## config.mk

```make
export PLATFORM = asap7
export DESIGN_NAME = jesd_link_ctrl
export DESIGN_NICKNAME = d
export VERILOG_FILES = /design/src/rtl/jesd_rx_pkg.sv /design/src/rtl/jesd_err_monitor.sv /design/src/rtl/jesd_link_ctrl.sv
export SDC_FILE = /design/constraint.sdc
export NUM_CORES = 1
export LEC_CHECK = 0
export BUFFER_PORTS_ARGS = -buffer_cell BUFx2_ASAP7_75t_R
export CAP_MARGIN = 25
export CORE_MARGIN = 1
export CORE_UTILIZATION = 58
export CORNER = BC
export CTS_CLUSTER_DIAMETER = 50
export CTS_CLUSTER_SIZE = 12
export DETAILED_ROUTE_END_ITERATION = 10
export HOLD_SLACK_MARGIN = 15.0
export PLACE_DENSITY = 0.8
export SYNTH_ARGS = -nofsm -noshare
export SYNTH_HDL_FRONTEND = slang
export SYNTH_HIERARCHICAL = 1
export SYNTH_MINIMUM_KEEP_SIZE = 0
export SYNTH_SLANG_ARGS = --single-unit
export TNS_END_PERCENT = 100
```

## constraint.sdc

```tcl
# times in ps, capacitances in fF
create_clock -name clk_i -period 330 [get_ports clk_i]
set_input_delay 66 -clock clk_i [delete_from_list [all_inputs] [get_ports clk_i]]
set_output_delay 66 -clock clk_i [all_outputs]
set_load 2 [all_outputs]
```

## src/rtl/jesd_rx_pkg.sv

```systemverilog
// rtl/jesd_rx_pkg.sv - shared JESD204B RX link state encoding and default constants
package jesd_rx_pkg;

   typedef enum logic [1:0] {
      ST_IDLE = 2'd0,
      ST_SYNC = 2'd1,
      ST_ILAS = 2'd2,
      ST_DATA = 2'd3
   } link_state_e;

   localparam int JESD_NUM_LANES     = 4;
   localparam int JESD_SYNC_HOLD_MIN = 16;
   localparam int JESD_ILAS_TIMEOUT  = 1024;
   localparam int JESD_ERR_WINDOW    = 256;
   localparam int JESD_ERR_THRESH    = 8;
   localparam int RESYNC_CNT_W       = 8;

endpackage

```

## src/rtl/jesd_err_monitor.sv

```systemverilog
// rtl/jesd_err_monitor.sv - windowed saturating character-error counter
// thresh_hit is combinational on the count this beat would reach, so the FSM reacts on the same edge.
module jesd_err_monitor #(
   parameter int ERR_WINDOW = 256,
   parameter int ERR_THRESH = 8
) (
   input  logic clk_i,
   input  logic rst_i,
   input  logic clear,
   input  logic beat_err,
   output logic thresh_hit
);
   localparam int WIN_W = $clog2(ERR_WINDOW + 1);
   localparam int ERR_W = $clog2(ERR_THRESH + 1);
   localparam logic [WIN_W-1:0] WIN_LAST = WIN_W'(ERR_WINDOW - 1);
   localparam logic [ERR_W-1:0] THRESH   = ERR_W'(ERR_THRESH);

   logic [WIN_W-1:0] r_win_cnt;
   logic [ERR_W-1:0] r_err_cnt;
   logic             w_wrap;
   logic [ERR_W-1:0] w_err_nxt;

   assign w_wrap = (r_win_cnt == WIN_LAST);

   // An error on the wrap beat is the first error of the new window.
   always_comb begin
      w_err_nxt = r_err_cnt;
      if (w_wrap) begin
         w_err_nxt = beat_err ? ERR_W'(1) : '0;
      end else if (beat_err && (r_err_cnt != THRESH)) begin
         w_err_nxt = r_err_cnt + ERR_W'(1);
      end
   end

   assign thresh_hit = !clear && (w_err_nxt == THRESH);

   always_ff @(posedge clk_i or posedge rst_i) begin
      if (rst_i) begin
         r_win_cnt <= '0;
         r_err_cnt <= '0;
      end else if (clear) begin
         r_win_cnt <= '0;
         r_err_cnt <= '0;
      end else begin
         r_win_cnt <= w_wrap ? '0 : r_win_cnt + WIN_W'(1);
         r_err_cnt <= w_err_nxt;
      end
   end

endmodule

```

## src/rtl/jesd_link_ctrl.sv

```systemverilog
// rtl/jesd_link_ctrl.sv - JESD204B RX link bring-up and resync controller
// All outputs are registered from the next-state decode so they move on the same edge as state_o.
module jesd_link_ctrl
   import jesd_rx_pkg::*;
#(
   parameter int NUM_LANES     = JESD_NUM_LANES,
   parameter int SYNC_HOLD_MIN = JESD_SYNC_HOLD_MIN,
   parameter int ILAS_TIMEOUT  = JESD_ILAS_TIMEOUT,
   parameter int ERR_WINDOW    = JESD_ERR_WINDOW,
   parameter int ERR_THRESH    = JESD_ERR_THRESH
) (
   input  logic                    clk_i,
   input  logic                    rst_i,
   input  logic                    link_en_i,
   input  logic [NUM_LANES-1:0]    lane_en_i,
   input  logic [NUM_LANES-1:0]    cgs_detected_i,
   input  logic [NUM_LANES-1:0]    ilas_done_i,
   input  logic [NUM_LANES-1:0]    lane_err_i,
   input  logic                    resync_req_i,
   output logic                    sync_n_o,
   output logic [NUM_LANES-1:0]    lane_rst_o,
   output logic                    link_up_o,
   output logic [1:0]              state_o,
   output logic [RESYNC_CNT_W-1:0] resync_cnt_o
);
   localparam int HOLD_W = $clog2(SYNC_HOLD_MIN + 1);
   localparam int TMR_W  = $clog2(ILAS_TIMEOUT + 1);
   localparam logic [HOLD_W-1:0] HOLD_MAX = HOLD_W'(SYNC_HOLD_MIN);
   localparam logic [TMR_W-1:0]  TMR_LAST = TMR_W'(ILAS_TIMEOUT - 1);

   link_state_e             r_state;
   link_state_e             w_next;
   logic [HOLD_W-1:0]       r_hold_cnt;
   logic [TMR_W-1:0]        r_ilas_tmr;
   logic [RESYNC_CNT_W-1:0] r_resync_cnt;
   logic                    r_sync_n;
   logic                    r_link_up;
   logic [NUM_LANES-1:0]    r_lane_rst;

   logic                    w_link_ok;
   logic                    w_all_cgs;
   logic                    w_all_done;
   logic                    w_beat_err;
   logic                    w_err_clear;
   logic                    w_thresh_hit;
   logic                    w_resync;
   logic                    w_sync_n_nxt;
   logic                    w_link_up_nxt;
   logic [NUM_LANES-1:0]    w_lane_rst_nxt;

   // Disabled lanes are forced to "good" so they never block or trigger anything.
   assign w_link_ok   = link_en_i && (lane_en_i != '0);
   assign w_all_cgs   = &(cgs_detected_i | ~lane_en_i);
   assign w_all_done  = &(ilas_done_i | ~lane_en_i);
   assign w_beat_err  = |(lane_err_i & lane_en_i);
   assign w_err_clear = (r_state != ST_DATA);

   jesd_err_monitor #(
      .ERR_WINDOW (ERR_WINDOW),
      .ERR_THRESH (ERR_THRESH)
   ) u_err_mon (
      .clk_i      (clk_i),
      .rst_i      (rst_i),
      .clear      (w_err_clear),
      .beat_err   (w_beat_err),
      .thresh_hit (w_thresh_hit)
   );

   always_ff @(posedge clk_i or posedge rst_i) begin
      if (rst_i) begin
         r_state    <= ST_IDLE;
         r_sync_n   <= 1'b1;
         r_lane_rst <= '1;
         r_link_up  <= 1'b0;
      end else begin
         r_state    <= w_next;
         r_sync_n   <= w_sync_n_nxt;
         r_lane_rst <= w_lane_rst_nxt;
         r_link_up  <= w_link_up_nxt;
      end
   end

   always_comb begin
      w_next = r_state;
      if (!w_link_ok) begin
         w_next = ST_IDLE;
      end else begin
         case (r_state)
            ST_IDLE: w_next = ST_SYNC;
            ST_SYNC: if ((r_hold_cnt == HOLD_MAX) && w_all_cgs) w_next = ST_ILAS;
            ST_ILAS: begin
               if (!w_all_cgs)                 w_next = ST_SYNC;
               else if (w_all_done)            w_next = ST_DATA;
               else if (r_ilas_tmr == TMR_LAST) w_next = ST_SYNC;
            end
            ST_DATA: if (w_thresh_hit || !w_all_cgs || resync_req_i) w_next = ST_SYNC;
            default: w_next = ST_IDLE;
         endcase
      end
   end

   // A resync re-arms every enabled detector for the first SYNC cycle only.
   always_comb begin
      w_resync       = (w_next == ST_SYNC) && ((r_state == ST_ILAS) || (r_state == ST_DATA));
      w_sync_n_nxt   = (w_next != ST_SYNC);
      w_link_up_nxt  = (w_next == ST_DATA);
      w_lane_rst_nxt = ~lane_en_i | ({NUM_LANES{w_resync}} & lane_en_i);
      if (w_next == ST_IDLE) w_lane_rst_nxt = '1;
   end

   always_ff @(posedge clk_i or posedge rst_i) begin
      if (rst_i) begin
         r_hold_cnt   <= '0;
         r_ilas_tmr   <= '0;
         r_resync_cnt <= '0;
      end else begin
         if (r_state != ST_SYNC)         r_hold_cnt <= '0;
         else if (r_hold_cnt != HOLD_MAX) r_hold_cnt <= r_hold_cnt + HOLD_W'(1);

         if (r_state != ST_ILAS)          r_ilas_tmr <= '0;
         else if (r_ilas_tmr != TMR_LAST) r_ilas_tmr <= r_ilas_tmr + TMR_W'(1);

         if (w_resync && (r_resync_cnt != '1)) r_resync_cnt <= r_resync_cnt + RESYNC_CNT_W'(1);
      end
   end

   assign sync_n_o     = r_sync_n;
   assign lane_rst_o   = r_lane_rst;
   assign link_up_o    = r_link_up;
   assign state_o      = r_state;
   assign resync_cnt_o = r_resync_cnt;

endmodule

```

* Word level (Yosys, flattened, before mapping)
Index checks and enable logic that the tools add are counted.
** Storage, ports and cells
- Register bits after elaboration :: 45
- Latch bits :: 0
- Memory bits (writable) :: 0
- Bits in read-only memories :: 0
- Input bits :: 20
- Output and inout port bits :: 16
- Logic and storage cells :: 74
- Memories :: 0
** Operators by class
- Add/sub/neg operators :: 5
- $mul :: 0
- Divide/modulo/power cells :: 0
- $lt $le $gt $ge :: 0
- Eq/ne operators :: 17
- Shifts and indexed selects :: 0
- Mux-type cells :: 18
- Bitwise gates (word level) :: 6
- Reductions and logical operators :: 19
** Operators by type and width (number)
- $mux W11 :: 2
- $mux W9 :: 2
- $mux W4 :: 4
- $mux W2 :: 6
- $or A4 B4 Y4 :: 3
- $add A11 B1 Y11 const B :: 1
- $eq A11 B10 Y1 const B :: 1
- $ne A11 B10 Y1 const B :: 1
- $mux W5 :: 2
- $add A9 B1 Y9 const B :: 1
- $eq A9 B8 Y1 const B :: 1
- $add A8 B1 Y8 const B :: 1
- $and A4 B4 Y4 :: 2
- $ne A8 B8 Y1 const B :: 1
- $pmux W2 S4 :: 1
- $reduce_and A4 Y1 :: 2
- $eq A2 B2 Y1 const B :: 3
- $logic_and A1 B1 Y1 :: 6
- $add A5 B1 Y5 const B :: 1
- $eq A5 B5 Y1 const B :: 1
- $ne A5 B5 Y1 const B :: 1
- $add A4 B1 Y4 const B :: 1
- $eq A2 B1 Y1 const B :: 2
- $eq A4 B4 Y1 const B :: 1
- other kinds (11) :: 18

* Longest topological paths before layout
Gate-level depths: netlist (run 1).
- Depth after elaboration :: 17
- Depth in mapped cells :: 11
- Gate-level depth less buffers :: 11

* By module
Netlist (run 1), hierarchy kept.
** Modules (own cells, without submodules)
- jesd_link_ctrl :: instances 1, cells an instance 164, area an instance 24.436 sq um, sequential area each 12.131 sq um
- jesd_err_monitor :: instances 1, cells an instance 64, area an instance 9.594 sq um, sequential area each 4.928 sq um

* Worst setup path after synthesis (run 1)
OpenSTA, ideal clock, no wires.
- Path type :: input-to-reg
- From :: input port lane_en_i[1]
- To :: register r_resync_cnt[5] (netlist: resync_cnt_o[5])
- Setup time :: 15.4 ps
- Data arrival time :: 281.3 ps
- Path slack :: 33.3 ps
- Cell stages on the path :: 11
- Path buffers :: 0
- Cell sequence :: AO22x1 > AO221x1 > INVx1 > OR4x1 > OA21x2 > NOR2x1 > OR3x2 > AND4x2 > AO21x2 > AND5x2 > XNOR2x1
** Between the ends
- Word-level cells in the longest chain between the ends :: 15
- Elaborated cells on any way between the ends :: 28
- Those cells by class :: 2 x eq/ne; 9 x mux; 4 x bitwise; 13 x reduce/logical
** Ends and longest elaborated chain
- start, declared :: line jesd_link_ctrl.sv:15 : input logic [NUM_LANES-1:0] lane_en_i,
- $and A4 B4 Y4 * :: line jesd_link_ctrl.sv:55 : assign w_beat_err = |(lane_err_i & lane_en_i);
- $reduce_or A4 Y1 * :: line jesd_link_ctrl.sv:55
- named net w_beat_err :: line jesd_link_ctrl.sv:43 : logic w_beat_err;
- $logic_and A1 B1 Y1 :: line jesd_err_monitor.sv:30 : end else if (beat_err && (r_err_cnt != THRESH)) begin
- $mux W4 :: line jesd_err_monitor.sv:30
- $mux W4 * :: line jesd_err_monitor.sv:28 : if (w_wrap) begin
- $eq A4 B4 Y1 * :: line jesd_err_monitor.sv:35 : assign thresh_hit = !clear && (w_err_nxt == THRESH);
- $logic_and A1 B1 Y1 * :: line jesd_err_monitor.sv:35
- named net w_thresh_hit :: line jesd_link_ctrl.sv:45 : logic w_thresh_hit;
- $logic_or A1 B1 Y1 * (2 in a row) :: line jesd_link_ctrl.sv:96 : ST_DATA: if (w_thresh_hit || !w_all_cgs || resync_req_i) w_next = ST_SYNC;
- $mux W2 * :: line jesd_link_ctrl.sv:96
- $pmux W2 S4 * :: line jesd_link_ctrl.sv:88 : case (r_state)
- $mux W2 * :: line jesd_link_ctrl.sv:85 : if (!w_link_ok) begin
- $eq A2 B1 Y1 * :: line jesd_link_ctrl.sv:104 : w_resync = (w_next == ST_SYNC) && ((r_state == ST_ILAS) || (r_state == ST_DATA));
- $logic_and A1 B1 Y1 * :: line jesd_link_ctrl.sv:104
- $logic_and A1 B1 Y1 * :: line jesd_link_ctrl.sv:123 : if (w_resync && (r_resync_cnt != '1)) r_resync_cnt <= r_resync_cnt + RESYNC_CNT_W'(1);
- end signal, assigned :: line jesd_link_ctrl.sv:123
- end, declared :: line jesd_link_ctrl.sv:35 : logic [RESYNC_CNT_W-1:0] r_resync_cnt;
The timed path passes the listed nets; every way through them passes the cells marked *.
A chain may end at the register's enable or synchronous reset.

* Worst setup path in the final report (run 1)
Ends and elaborated chain as after synthesis.

==> flow_results.xml, run 1 <==
<?xml version="1.0" encoding="UTF-8"?>
<metrics>
  <group name="global_routing">
    <metric name="grt_util_all_layers" unit="%">7.80</metric>
    <metric name="grt_max_degree" unit="">21</metric>
    <metric name="first_pass_grt_wire_length" unit="um">921</metric>
    <metric name="number_of_global_route_vias_before_repair" unit="">2111</metric>
    <metric name="grt_overflow" unit="">0</metric>
  </group>
  <group name="yosys">
    <metric name="synth_xor_area_share" unit="%">6.73</metric>
    <metric name="synth-simple-area-share" unit="%">28.0</metric>
    <metric name="synth_warnings" unit="">33</metric>
    <metric name="synth.distinct_cells" unit="">33</metric>
    <metric name="dominant_combinational_cell_family_by_area_after_synthesis" unit="">simple AND/OR/NAND/NOR gates</metric>
    <metric name="cells_taking_the_most_area_after_synthesis" unit="">DFFASRHQNx1, NAND2x1, INVx1</metric>
    <metric name="syn_area_per_cell" unit="um2">0.149</metric>
    <metric name="synth_top_area_cell" unit="">DFFASRHQNx1</metric>
    <metric name="synth_sequential_area_ratio" unit="%">50.1</metric>
    <metric name="synth_largest_type_area_fraction" unit="%">50.1</metric>
    <metric name="synth_compound_area_share" unit="%">9.13</metric>
    <metric name="postSynthRegisterBits" unit="">45</metric>
    <metric name="netlist_area" unit="um2">34.0</metric>
    <metric name="netlist_instances" unit="">228</metric>
    <metric name="yosys.area_share.adder" unit="%">0</metric>
  </group>
  <group name="sta">
    <metric name="layout_worst_path_cycle_share" unit="%">83.3</metric>
    <metric name="finalWorstPathRequiredPeriod" unit="ps">275</metric>
    <metric name="tns" unit="ps">0</metric>
    <metric name="worst_clock_skew" unit="ps">3.10</metric>
    <metric name="drv_slew" unit="">0</metric>
    <metric name="setup_violations" unit="">0</metric>
    <metric name="max_slew.worst_pin.slew" unit="ps">138</metric>
    <metric name="hold_violations" unit="">0</metric>
    <metric name="slew-limit-headroom" unit="%">56.9</metric>
    <metric name="finalHoldWorstSlack" unit="ps">31.9</metric>
    <metric name="grt_setup_unrepaired" unit="">false</metric>
    <metric name="fmax" unit="MHz">3640</metric>
    <metric name="timing.final.ws_setup" unit="ps">55.0</metric>
  </group>
  <group name="critical_path">
    <metric name="critical_path_arrival" unit="ps">300</metric>
    <metric name="timing.critical_path.to_type" unit="">flop</metric>
    <metric name="worstSetupStartpointType" unit="">input port</metric>
    <metric name="crit_path_max_fanout" unit="">6</metric>
    <metric name="critical_path_required" unit="ps">355</metric>
    <metric name="kind_of_critical_path" unit="">input port to flop</metric>
    <metric name="r2r_setup_slack" unit="ps">55</metric>
  </group>
  <group name="cts">
    <metric name="number_of_setup_buffers_added_after_cts" unit="">0</metric>
    <metric name="cts_htree_levels" unit="">2</metric>
    <metric name="numCtsBuffers" unit="">5</metric>
    <metric name="clk_transition_reported_paths" unit="ps">27</metric>
    <metric name="cts_num_sinks" unit="">45</metric>
    <metric name="cts_hold_buf" unit="">0</metric>
    <metric name="ctsResizeCount" unit="">0</metric>
    <metric name="clock_tree_from_tritoncts" unit="">done</metric>
    <metric name="clock_path_buffers" unit="">2</metric>
    <metric name="clk-insertion-delay-late" unit="ps">39</metric>
    <metric name="clockRootBuffer" unit="">BUFx2</metric>
  </group>
  <group name="worst_hold_path">
    <metric name="hp-class" unit="">input port to flop</metric>
  </group>
  <group name="finish">
    <metric name="layout_common_cells" unit="">DFFASRHQNx1, TIEHIx1, BUFx2</metric>
    <metric name="area_growth_syn_to_layout" unit="%">19.7</metric>
    <metric name="antenna_cells" unit="">0</metric>
    <metric name="share_of_final_layout_standard_cells_stronger_than_drive_strength_1" unit="%">32.2</metric>
    <metric name="num-nets-final" unit="">333</metric>
    <metric name="final_core_util" unit="%">70.7</metric>
  </group>
  <group name="die">
    <metric name="fp-row-count" unit="">28</metric>
    <metric name="floorplan.die.width" unit="um">9.66</metric>
    <metric name="die_h" unit="um">9.66</metric>
    <metric name="initial_core_utilization" unit="%">59.1</metric>
    <metric name="pin_count" unit="">36</metric>
    <metric name="area_of_the_die" unit="um2">93.3</metric>
    <metric name="core_area" unit="um2">57.6</metric>
  </group>
  <group name="pwr">
    <metric name="power.leakage" unit="nW">20.0</metric>
    <metric name="power.density_cell_area" unit="nW/um2">6730</metric>
    <metric name="irDropWorstVdd" unit="mV">1.74</metric>
    <metric name="total_power" unit="mW">0.274</metric>
  </group>
  <group name="drt">
    <metric name="detail_route.wirelength" unit="um">549</metric>
    <metric name="routed_wire_length_per_instance" unit="um">1.48</metric>
    <metric name="drc_errors" unit="">0</metric>
    <metric name="drt_first_iter_violations" unit="">26</metric>
    <metric name="firstDrtPassIters" unit="">4</metric>
    <metric name="vias" unit="">2246</metric>
    <metric name="detail_route.vias_per_cell" unit="">6.07</metric>
    <metric name="postRouteAntennaNets" unit="">0</metric>
  </group>
  <group name="place">
    <metric name="placement.setup.worst_slack" unit="ps">15.4</metric>
    <metric name="gp_routability_congestion" unit="">0.551</metric>
    <metric name="io_buffer_count" unit="">35</metric>
    <metric name="place_hpwl" unit="um">428</metric>
  </group>
  <group name="run_status">
    <metric name="result_of_the_run" unit="">completed</metric>
  </group>
  <group name="job">
    <metric name="cap_viol_max_count" unit="">0</metric>
  </group>
</metrics>
synthesized netlist by cell type, drive strengths merged:
cell type,n
BUF,4
DFFASRHQN,45
INV,38
XNOR2,9
OR2,4
OR3,17
OA21,6
OAI21,7
NAND3,1
NAND2,20
AND3,14
NOR2,9
AND4,9
AO221,2
OA211,4
AO22,4
OR4,11
AOI21,1
AO21,3
AND2,11
XOR2,5
AND5,1
TIEHI,2
OR5,1
power breakdown:
| group | total, mW | switching [mW] | internal (mW) |
|---|---|---|---|
| clock | 0.0933 | 0.0612 | 0.0321 |
| sequential | 0.139 | 0.00421 | 0.135 |
| combinational | 0.0414 | 0.0237 | 0.0176 |
critical path, cell delays in order:
cell     delay, ps
BUFx2           14
AO22x1          18
AO221x1         18
INVx1           10
OR4x1           33
OA21x2          21
NOR2x1           7
OR3x2           12
AND4x2          32
AO21x2          21
AND5x2          31
XNOR2x1         16
cell type report:
type                    instances  area (um2)
flip-flops and latches         45        17.1
fillers                       333        16.8
multi-input cells             139        14.9
repair buffers                 39        2.90
tie cells                      45        1.97
inverters                      38        1.66
well taps                      56        1.63
clock buffers                   8       0.583
routing by layer:
metal | global-route usage [%] | vias up | routed length (um) | share of wire (%)
M5 | 2.22 | 0 | 14 | 2.6
M3 | 15.0 | 127 | 269 | 49
M4 | 3.99 | 17 | 69 | 13
M2 | 17.2 | 1224 | 195 | 36
M6 | 0 | 0 | 0 | 0
M7 | 0 | - | 0 | 0
M1 | - | 878 | - | -
through the flow:
step	std cells	cell area, um2
global route	370	40.7
CTS	370	40.7
finish	370	40.7
global placement	362	40.1
floorplan	271	35.9
detailed placement	362	40.1
flip-flops by register name (all words and copies together), names as in the netlist:
signal / flops
lane_rst_o: 4
link_up_o: 1
r_hold_cnt: 5
r_ilas_tmr: 11
resync_cnt_o: 8
state_o: 2
sync_n_o: 1
u_err_mon/r_err_cnt: 4
u_err_mon/r_win_cnt: 9
worst paths after layout:
kind,from,end,cells after the start
max in group asynchronous,rst_i,r_hold_cnt[2],3
setup reg to reg,u_err_mon/r_win_cnt[4],resync_cnt_o[2],9
hold / removal,lane_en_i[0],lane_rst_o[0],2
setup / recovery,lane_en_i[1],resync_cnt_o[5],12
hold reg to reg,resync_cnt_o[7],resync_cnt_o[7],1
min in group asynchronous,rst_i,u_err_mon/r_win_cnt[0],2
cells by family (layout without fill, tap and decap cells):
| family | after synthesis | in the layout |
|---|---|---|
| xor+xnor | 14 | 14 |
| compound gates | 27 | 27 |
| buf+inv | 42 | 85 |
| other cells | 2 | 45 |
| simple gates | 98 | 98 |
| flops | 45 | 45 |
(Power assumes the default switching activity.)
==> inputs of run 2 (changes only) <==
==> constraint.sdc (replaced) <==
# times in ps, capacitances in fF
create_clock -name clk_i -period 265 [get_ports clk_i]
set_input_delay 53 -clock clk_i [delete_from_list [all_inputs] [get_ports clk_i]]
set_output_delay 53 -clock clk_i [all_outputs]
set_load 2 [all_outputs]
==> flow_results.xml, run 2 (synthesis results as in run 1) <==
<?xml version="1.0" encoding="UTF-8"?>
<metrics>
  <group name="run_status">
    <metric name="result_of_the_run" unit="">completed</metric>
  </group>
  <group name="pwr">
    <metric name="sw_frac_of_total" unit="%">29.7</metric>
    <metric name="switching_component_of_the_power" unit="mW">0.117</metric>
    <metric name="p_comb_share" unit="%">13.8</metric>
    <metric name="clkPwrFrac" unit="%">42.2</metric>
    <metric name="irDropWorstVdd" unit="mV">2.77</metric>
    <metric name="p_int" unit="mW">0.278</metric>
    <metric name="total_power" unit="mW">0.395</metric>
    <metric name="seq_power_share" unit="%">43.9</metric>
    <metric name="power.leakage" unit="nW">22.7</metric>
    <metric name="power.density_cell_area" unit="nW/um2">9280</metric>
  </group>
  <group name="die">
    <metric name="area_of_the_die" unit="um2">93.3</metric>
    <metric name="pin_count" unit="">36</metric>
    <metric name="die_h" unit="um">9.66</metric>
    <metric name="initial_core_utilization" unit="%">59.1</metric>
    <metric name="fp-row-count" unit="">28</metric>
    <metric name="core_area" unit="um2">57.6</metric>
    <metric name="floorplan.die.width" unit="um">9.66</metric>
  </group>
  <group name="drt">
    <metric name="firstDrtPassIters" unit="">3</metric>
    <metric name="route.m3.wl" unit="um">275</metric>
    <metric name="wl_m4" unit="um">62</metric>
    <metric name="detail_route.wirelength" unit="um">564</metric>
    <metric name="postRouteAntennaNets" unit="">0</metric>
    <metric name="routed_wire_length_per_instance" unit="um">1.46</metric>
    <metric name="drc_errors" unit="">0</metric>
    <metric name="detail_route.vias_per_cell" unit="">6.08</metric>
    <metric name="vias" unit="">2345</metric>
    <metric name="drt_first_iter_violations" unit="">39</metric>
    <metric name="routedLengthm2" unit="um">210</metric>
  </group>
  <group name="cts">
    <metric name="cts_num_sinks" unit="">45</metric>
    <metric name="ctsResizeCount" unit="">0</metric>
    <metric name="clk-insertion-delay-late" unit="ps">41</metric>
    <metric name="clock_tree_from_tritoncts" unit="">done</metric>
    <metric name="numCtsBuffers" unit="">5</metric>
    <metric name="cts_hold_buf" unit="">0</metric>
    <metric name="number_of_setup_buffers_added_after_cts" unit="">0</metric>
    <metric name="clk_transition_reported_paths" unit="ps">29</metric>
    <metric name="clock_path_buffers" unit="">2</metric>
    <metric name="cts_htree_levels" unit="">2</metric>
    <metric name="clockRootBuffer" unit="">BUFx2</metric>
  </group>
  <group name="finish">
    <metric name="n_fill_cell" unit="">316</metric>
    <metric name="largest_register_ff_count" unit="">11</metric>
    <metric name="num-nets-final" unit="">349</metric>
    <metric name="area_growth_syn_to_layout" unit="%">25.1</metric>
    <metric name="largest_register" unit="">r_ilas_tmr</metric>
    <metric name="share_of_final_layout_standard_cells_stronger_than_drive_strength_1" unit="%">36.7</metric>
    <metric name="layout_common_cells" unit="">DFFASRHQNx1, TIEHIx1, BUFx2</metric>
    <metric name="final_core_util" unit="%">74.0</metric>
    <metric name="post_layout_nonfiller_instances" unit="">386</metric>
    <metric name="antenna_cells" unit="">0</metric>
  </group>
  <group name="worst_hold_path">
    <metric name="hp-class" unit="">input port to asynchronous set/reset pin</metric>
  </group>
  <group name="sta">
    <metric name="timing.final.ws_setup" unit="ps">7.29</metric>
    <metric name="hold_violations" unit="">0</metric>
    <metric name="drv_slew" unit="">0</metric>
    <metric name="setup_violations" unit="">0</metric>
    <metric name="slew-limit-headroom" unit="%">60.8</metric>
    <metric name="layout_worst_path_cycle_share" unit="%">97.2</metric>
    <metric name="fmax" unit="MHz">3880</metric>
    <metric name="max_slew.worst_pin.slew" unit="ps">125</metric>
    <metric name="worst_clock_skew" unit="ps">4.87</metric>
    <metric name="finalWorstPathRequiredPeriod" unit="ps">258</metric>
  </group>
  <group name="critical_path">
    <metric name="worstSetupStartpointType" unit="">flop</metric>
    <metric name="kind_of_critical_path" unit="">flop to flop</metric>
    <metric name="timing.critical_path.to_type" unit="">flop</metric>
    <metric name="critical_path_required" unit="ps">293</metric>
    <metric name="critical_path_arrival" unit="ps">285</metric>
    <metric name="crit_path_max_fanout" unit="">5</metric>
  </group>
  <group name="global_routing">
    <metric name="grt_util_all_layers" unit="%">8.38</metric>
    <metric name="number_of_global_route_vias_before_repair" unit="">2227</metric>
    <metric name="grt_max_degree" unit="">20</metric>
    <metric name="grt_overflow" unit="">0</metric>
    <metric name="first_pass_grt_wire_length" unit="um">982</metric>
  </group>
  <group name="place">
    <metric name="gp_routability_congestion" unit="">0.579</metric>
    <metric name="placement.setup.worst_slack" unit="ps">-8.77</metric>
    <metric name="place_hpwl" unit="um">436</metric>
    <metric name="placed_cells" unit="">376</metric>
    <metric name="io_buffer_count" unit="">35</metric>
  </group>
  <group name="job">
    <metric name="cap_viol_max_count" unit="">0</metric>
  </group>
</metrics>
==> run 2: layout make-up <==
class	count	area, um2	area share [%]
clock buffers	8	0.948	2.23
inverters	38	1.68	3.94
multi-input cells	139	15.0	35.2
flip-flops and latches	45	17.1	40.1
well taps	56	1.63	3.83
tie cells	45	1.97	4.62
repair buffers	55	4.30	10.1
==> run 2: worst paths after layout <==
path	cells past startpoint	start	endpoint	slack, ps
setup / recovery	10	u_err_mon/r_win_cnt[6]	resync_cnt_o[6]	7
min in group clk_i	2	link_en_i	state_o[0]	28
setup reg to reg	10	u_err_mon/r_win_cnt[6]	resync_cnt_o[6]	7
hold reg to reg	1	resync_cnt_o[7]	resync_cnt_o[7]	40
max in group asynchronous	3	rst_i	resync_cnt_o[5]	159
hold / removal	2	rst_i	u_err_mon/r_win_cnt[2]	25
==> run 2: critical path: stages, from the launching register on <==
cell	delay (ps)
DFFASRHQNx1	50
OR4x1	33
OR3x2	34
NAND2x2	14
NOR2x1	10
OR3x2	24
AND4x2	14
BUFx3	16
OAI21x1	16
OR4x1	17
OA21x2	16
==> run 2: through the flow <==
step	hold slack (ps)	setup TNS, ps	cell area [um2]
6_report	25.3	0	42.6
5_1_grt	25.0	-0.0245	42.6
4_1_cts	25.9	0	42.4
3_5_place_dp	39.6	-81.2	41.5
3_3_place_gp	39.4	-54.6	41.5
2_1_floorplan	37.8	-26.6	36.0
==> run 2: layer usage <==
layer	share of wire [%]	vias up	track usage, %
M4	11	19	4.17
M5	2.7	0	2.55
M6	0	0	0
M7	0	-	0
M1	-	907	-
M3	49	117	16.5
M2	37	1302	18.0
==> run 2: power groups by stage <==
stage | sequential, mW | combinational (mW) | clock (mW)
floorplan | 0.179 | 0.0361 | 0
global placement | 0.179 | 0.0538 | 0
detailed placement | 0.179 | 0.0543 | 0
CTS | 0.174 | 0.0545 | 0.168
global route | 0.174 | 0.0574 | 0.175
finish | 0.174 | 0.0546 | 0.167
==> inputs of run 3 (changes only) <==
--- a/config.mk
+++ b/config.mk
@@ -7,8 +7,10 @@
 export LEC_CHECK = 0
 export BUFFER_PORTS_ARGS = -buffer_cell BUFx2_ASAP7_75t_R
 export CAP_MARGIN = 25
+export CELL_PAD_IN_SITES_DETAIL_PLACEMENT = 0
+export CELL_PAD_IN_SITES_GLOBAL_PLACEMENT = 1
 export CORE_MARGIN = 1
-export CORE_UTILIZATION = 58
+export CORE_UTILIZATION = 47
 export CORNER = BC
 export CTS_CLUSTER_DIAMETER = 50
 export CTS_CLUSTER_SIZE = 12
==> flow_results.xml, run 3 (synthesis results as in run 1) <==
<?xml version="1.0" encoding="UTF-8"?>
<metrics>
  <group name="sta">
    <metric name="worst_clock_skew" unit="ps">3.97</metric>
    <metric name="max_slew.worst_pin.slew" unit="ps">119</metric>
    <metric name="setup_violations" unit="">0</metric>
    <metric name="fmax" unit="MHz">3890</metric>
    <metric name="layout_worst_path_cycle_share" unit="%">97.0</metric>
    <metric name="slew-limit-headroom" unit="%">62.7</metric>
    <metric name="grt_setup_unrepaired" unit="">false</metric>
    <metric name="tns" unit="ps">0</metric>
    <metric name="timing.final.ws_setup" unit="ps">7.90</metric>
    <metric name="finalWorstPathRequiredPeriod" unit="ps">257</metric>
    <metric name="hold_violations" unit="">0</metric>
    <metric name="drv_slew" unit="">0</metric>
  </group>
  <group name="drt">
    <metric name="vias" unit="">2268</metric>
    <metric name="postRouteAntennaNets" unit="">0</metric>
    <metric name="detail_route.wirelength" unit="um">555</metric>
    <metric name="routed_wire_length_per_instance" unit="um">1.43</metric>
    <metric name="drc_errors" unit="">0</metric>
    <metric name="firstDrtPassIters" unit="">4</metric>
    <metric name="drt_first_iter_violations" unit="">64</metric>
    <metric name="detail_route.vias_per_cell" unit="">5.83</metric>
  </group>
  <group name="run_status">
    <metric name="result_of_the_run" unit="">completed</metric>
  </group>
  <group name="cts">
    <metric name="ctsResizeCount" unit="">0</metric>
    <metric name="cts_num_sinks" unit="">45</metric>
    <metric name="clockRootBuffer" unit="">BUFx2</metric>
    <metric name="cts_htree_levels" unit="">2</metric>
    <metric name="clk-insertion-delay-late" unit="ps">40</metric>
    <metric name="number_of_setup_buffers_added_after_cts" unit="">0</metric>
    <metric name="clock_path_buffers" unit="">2</metric>
    <metric name="clk_transition_reported_paths" unit="ps">29</metric>
    <metric name="cts_hold_buf" unit="">0</metric>
    <metric name="numCtsBuffers" unit="">5</metric>
    <metric name="clock_tree_from_tritoncts" unit="">done</metric>
  </group>
  <group name="die">
    <metric name="area_of_the_die" unit="um2">110</metric>
    <metric name="fp-row-count" unit="">31</metric>
    <metric name="floorplan.die.width" unit="um">10.5</metric>
    <metric name="initial_core_utilization" unit="%">48.0</metric>
    <metric name="die_h" unit="um">10.5</metric>
    <metric name="core_area" unit="um2">71.0</metric>
    <metric name="pin_count" unit="">36</metric>
  </group>
  <group name="global_routing">
    <metric name="grt_overflow" unit="">0</metric>
    <metric name="grt_max_degree" unit="">19</metric>
    <metric name="number_of_global_route_vias_before_repair" unit="">2187</metric>
    <metric name="first_pass_grt_wire_length" unit="um">962</metric>
    <metric name="grt_util_all_layers" unit="%">6.63</metric>
  </group>
  <group name="job">
    <metric name="cap_viol_max_count" unit="">0</metric>
  </group>
  <group name="finish">
    <metric name="num-nets-final" unit="">347</metric>
    <metric name="antenna_cells" unit="">0</metric>
    <metric name="area_growth_syn_to_layout" unit="%">24.3</metric>
    <metric name="largest_register" unit="">r_ilas_tmr</metric>
    <metric name="area.sequential" unit="um2">17.1</metric>
    <metric name="largest_register_ff_count" unit="">11</metric>
    <metric name="post_layout_nonfiller_instances" unit="">389</metric>
    <metric name="share_of_final_layout_standard_cells_stronger_than_drive_strength_1" unit="%">36.1</metric>
    <metric name="n_fill_cell" unit="">417</metric>
    <metric name="layout_cell_area_excl_fill" unit="um2">42.3</metric>
    <metric name="area_taken_by_multi_input_logic_gates" unit="um2">15.0</metric>
    <metric name="layout_common_cells" unit="">DFFASRHQNx1, TIEHIx1, BUFx2</metric>
  </group>
  <group name="place">
    <metric name="io_buffer_count" unit="">35</metric>
    <metric name="placed_cells" unit="">382</metric>
    <metric name="placement.setup.worst_slack" unit="ps">-9.24</metric>
    <metric name="gp_routability_congestion" unit="">0.524</metric>
    <metric name="placed_cell_area" unit="um2">41.6</metric>
    <metric name="place_hpwl" unit="um">439</metric>
  </group>
  <group name="pwr">
    <metric name="power.leakage" unit="nW">22.1</metric>
    <metric name="irDropWorstVdd" unit="mV">2.77</metric>
    <metric name="power.density_cell_area" unit="nW/um2">8540</metric>
  </group>
  <group name="critical_path">
    <metric name="critical_path_arrival" unit="ps">286</metric>
    <metric name="worstSetupStartpointType" unit="">flop</metric>
    <metric name="timing.critical_path.to_type" unit="">flop</metric>
    <metric name="crit_path_max_fanout" unit="">5</metric>
    <metric name="kind_of_critical_path" unit="">flop to flop</metric>
    <metric name="critical_path_required" unit="ps">294</metric>
  </group>
  <group name="worst_hold_path">
    <metric name="hp-class" unit="">input port to asynchronous set/reset pin</metric>
  </group>
</metrics>
run 3: power breakdown:
part           switching, mW  internal (mW)  leakage [nW]  total, mW
clock                 0.0797         0.0534         0.495      0.133
sequential           0.00525          0.168          4.85      0.174
combinational         0.0302         0.0242          16.8     0.0545
total                  0.115          0.246          22.1      0.361
run 3: path summary, 6_finish.rpt:
path	endpoint	slack (ps)	from	depth (start not counted)
worst max-delay path	resync_cnt_o[6]	8	u_err_mon/r_win_cnt[2]	10
worst min-delay path	u_err_mon/r_win_cnt[2]	26	rst_i	2
worst max register to register	resync_cnt_o[6]	8	u_err_mon/r_win_cnt[2]	10
worst min register to register	resync_cnt_o[7]	41	resync_cnt_o[7]	1
max in group asynchronous	state_o[0]	162	rst_i	3
min in group clk_i	state_o[0]	28	link_en_i	2
run 3: final cells by class:
type	instances	area share, %
Clock buffer	6	1.41
Tap cell	62	4.27
Sequential cell	45	40.3
Multi-Input combinational cell	139	35.5
Inverter	38	3.96
Clock inverter	1	0.172
Tie cell	45	4.65
Timing Repair Buffer	53	9.75
run 3: critical path, cell delays in order, from the launching register on:
cell	delay [ps]
DFFASRHQNx1	53
OR4x1	32
OR3x2	33
NAND2x2	14
NOR2x1	10
OR3x2	24
AND4x2	14
BUFx3	15
OAI21x1	15
OR4x1	16
OA21x2	15
run 3: stage by stage:
step                total power, mW  util, %  hold slack [ps]
global route                  0.375     59.6             25.2
CTS                           0.364     59.6             26.6
finish                        0.361     59.6             26.5
floorplan                     0.215        -             37.8
global placement              0.233     58.7             39.4
detailed placement            0.234     58.7             41.1
run 3: metal layers:
| layer | track usage (%) | vias up | routed length [um] |
|---|---|---|---|
| M7 | 0 | - | 0 |
| M6 | 0 | 0 | 0 |
| M5 | 1.87 | 0 | 14 |
| M4 | 3.45 | 22 | 62 |
| M3 | 12.3 | 99 | 250 |
| M2 | 15.0 | 1243 | 227 |
| M1 | - | 904 | - |
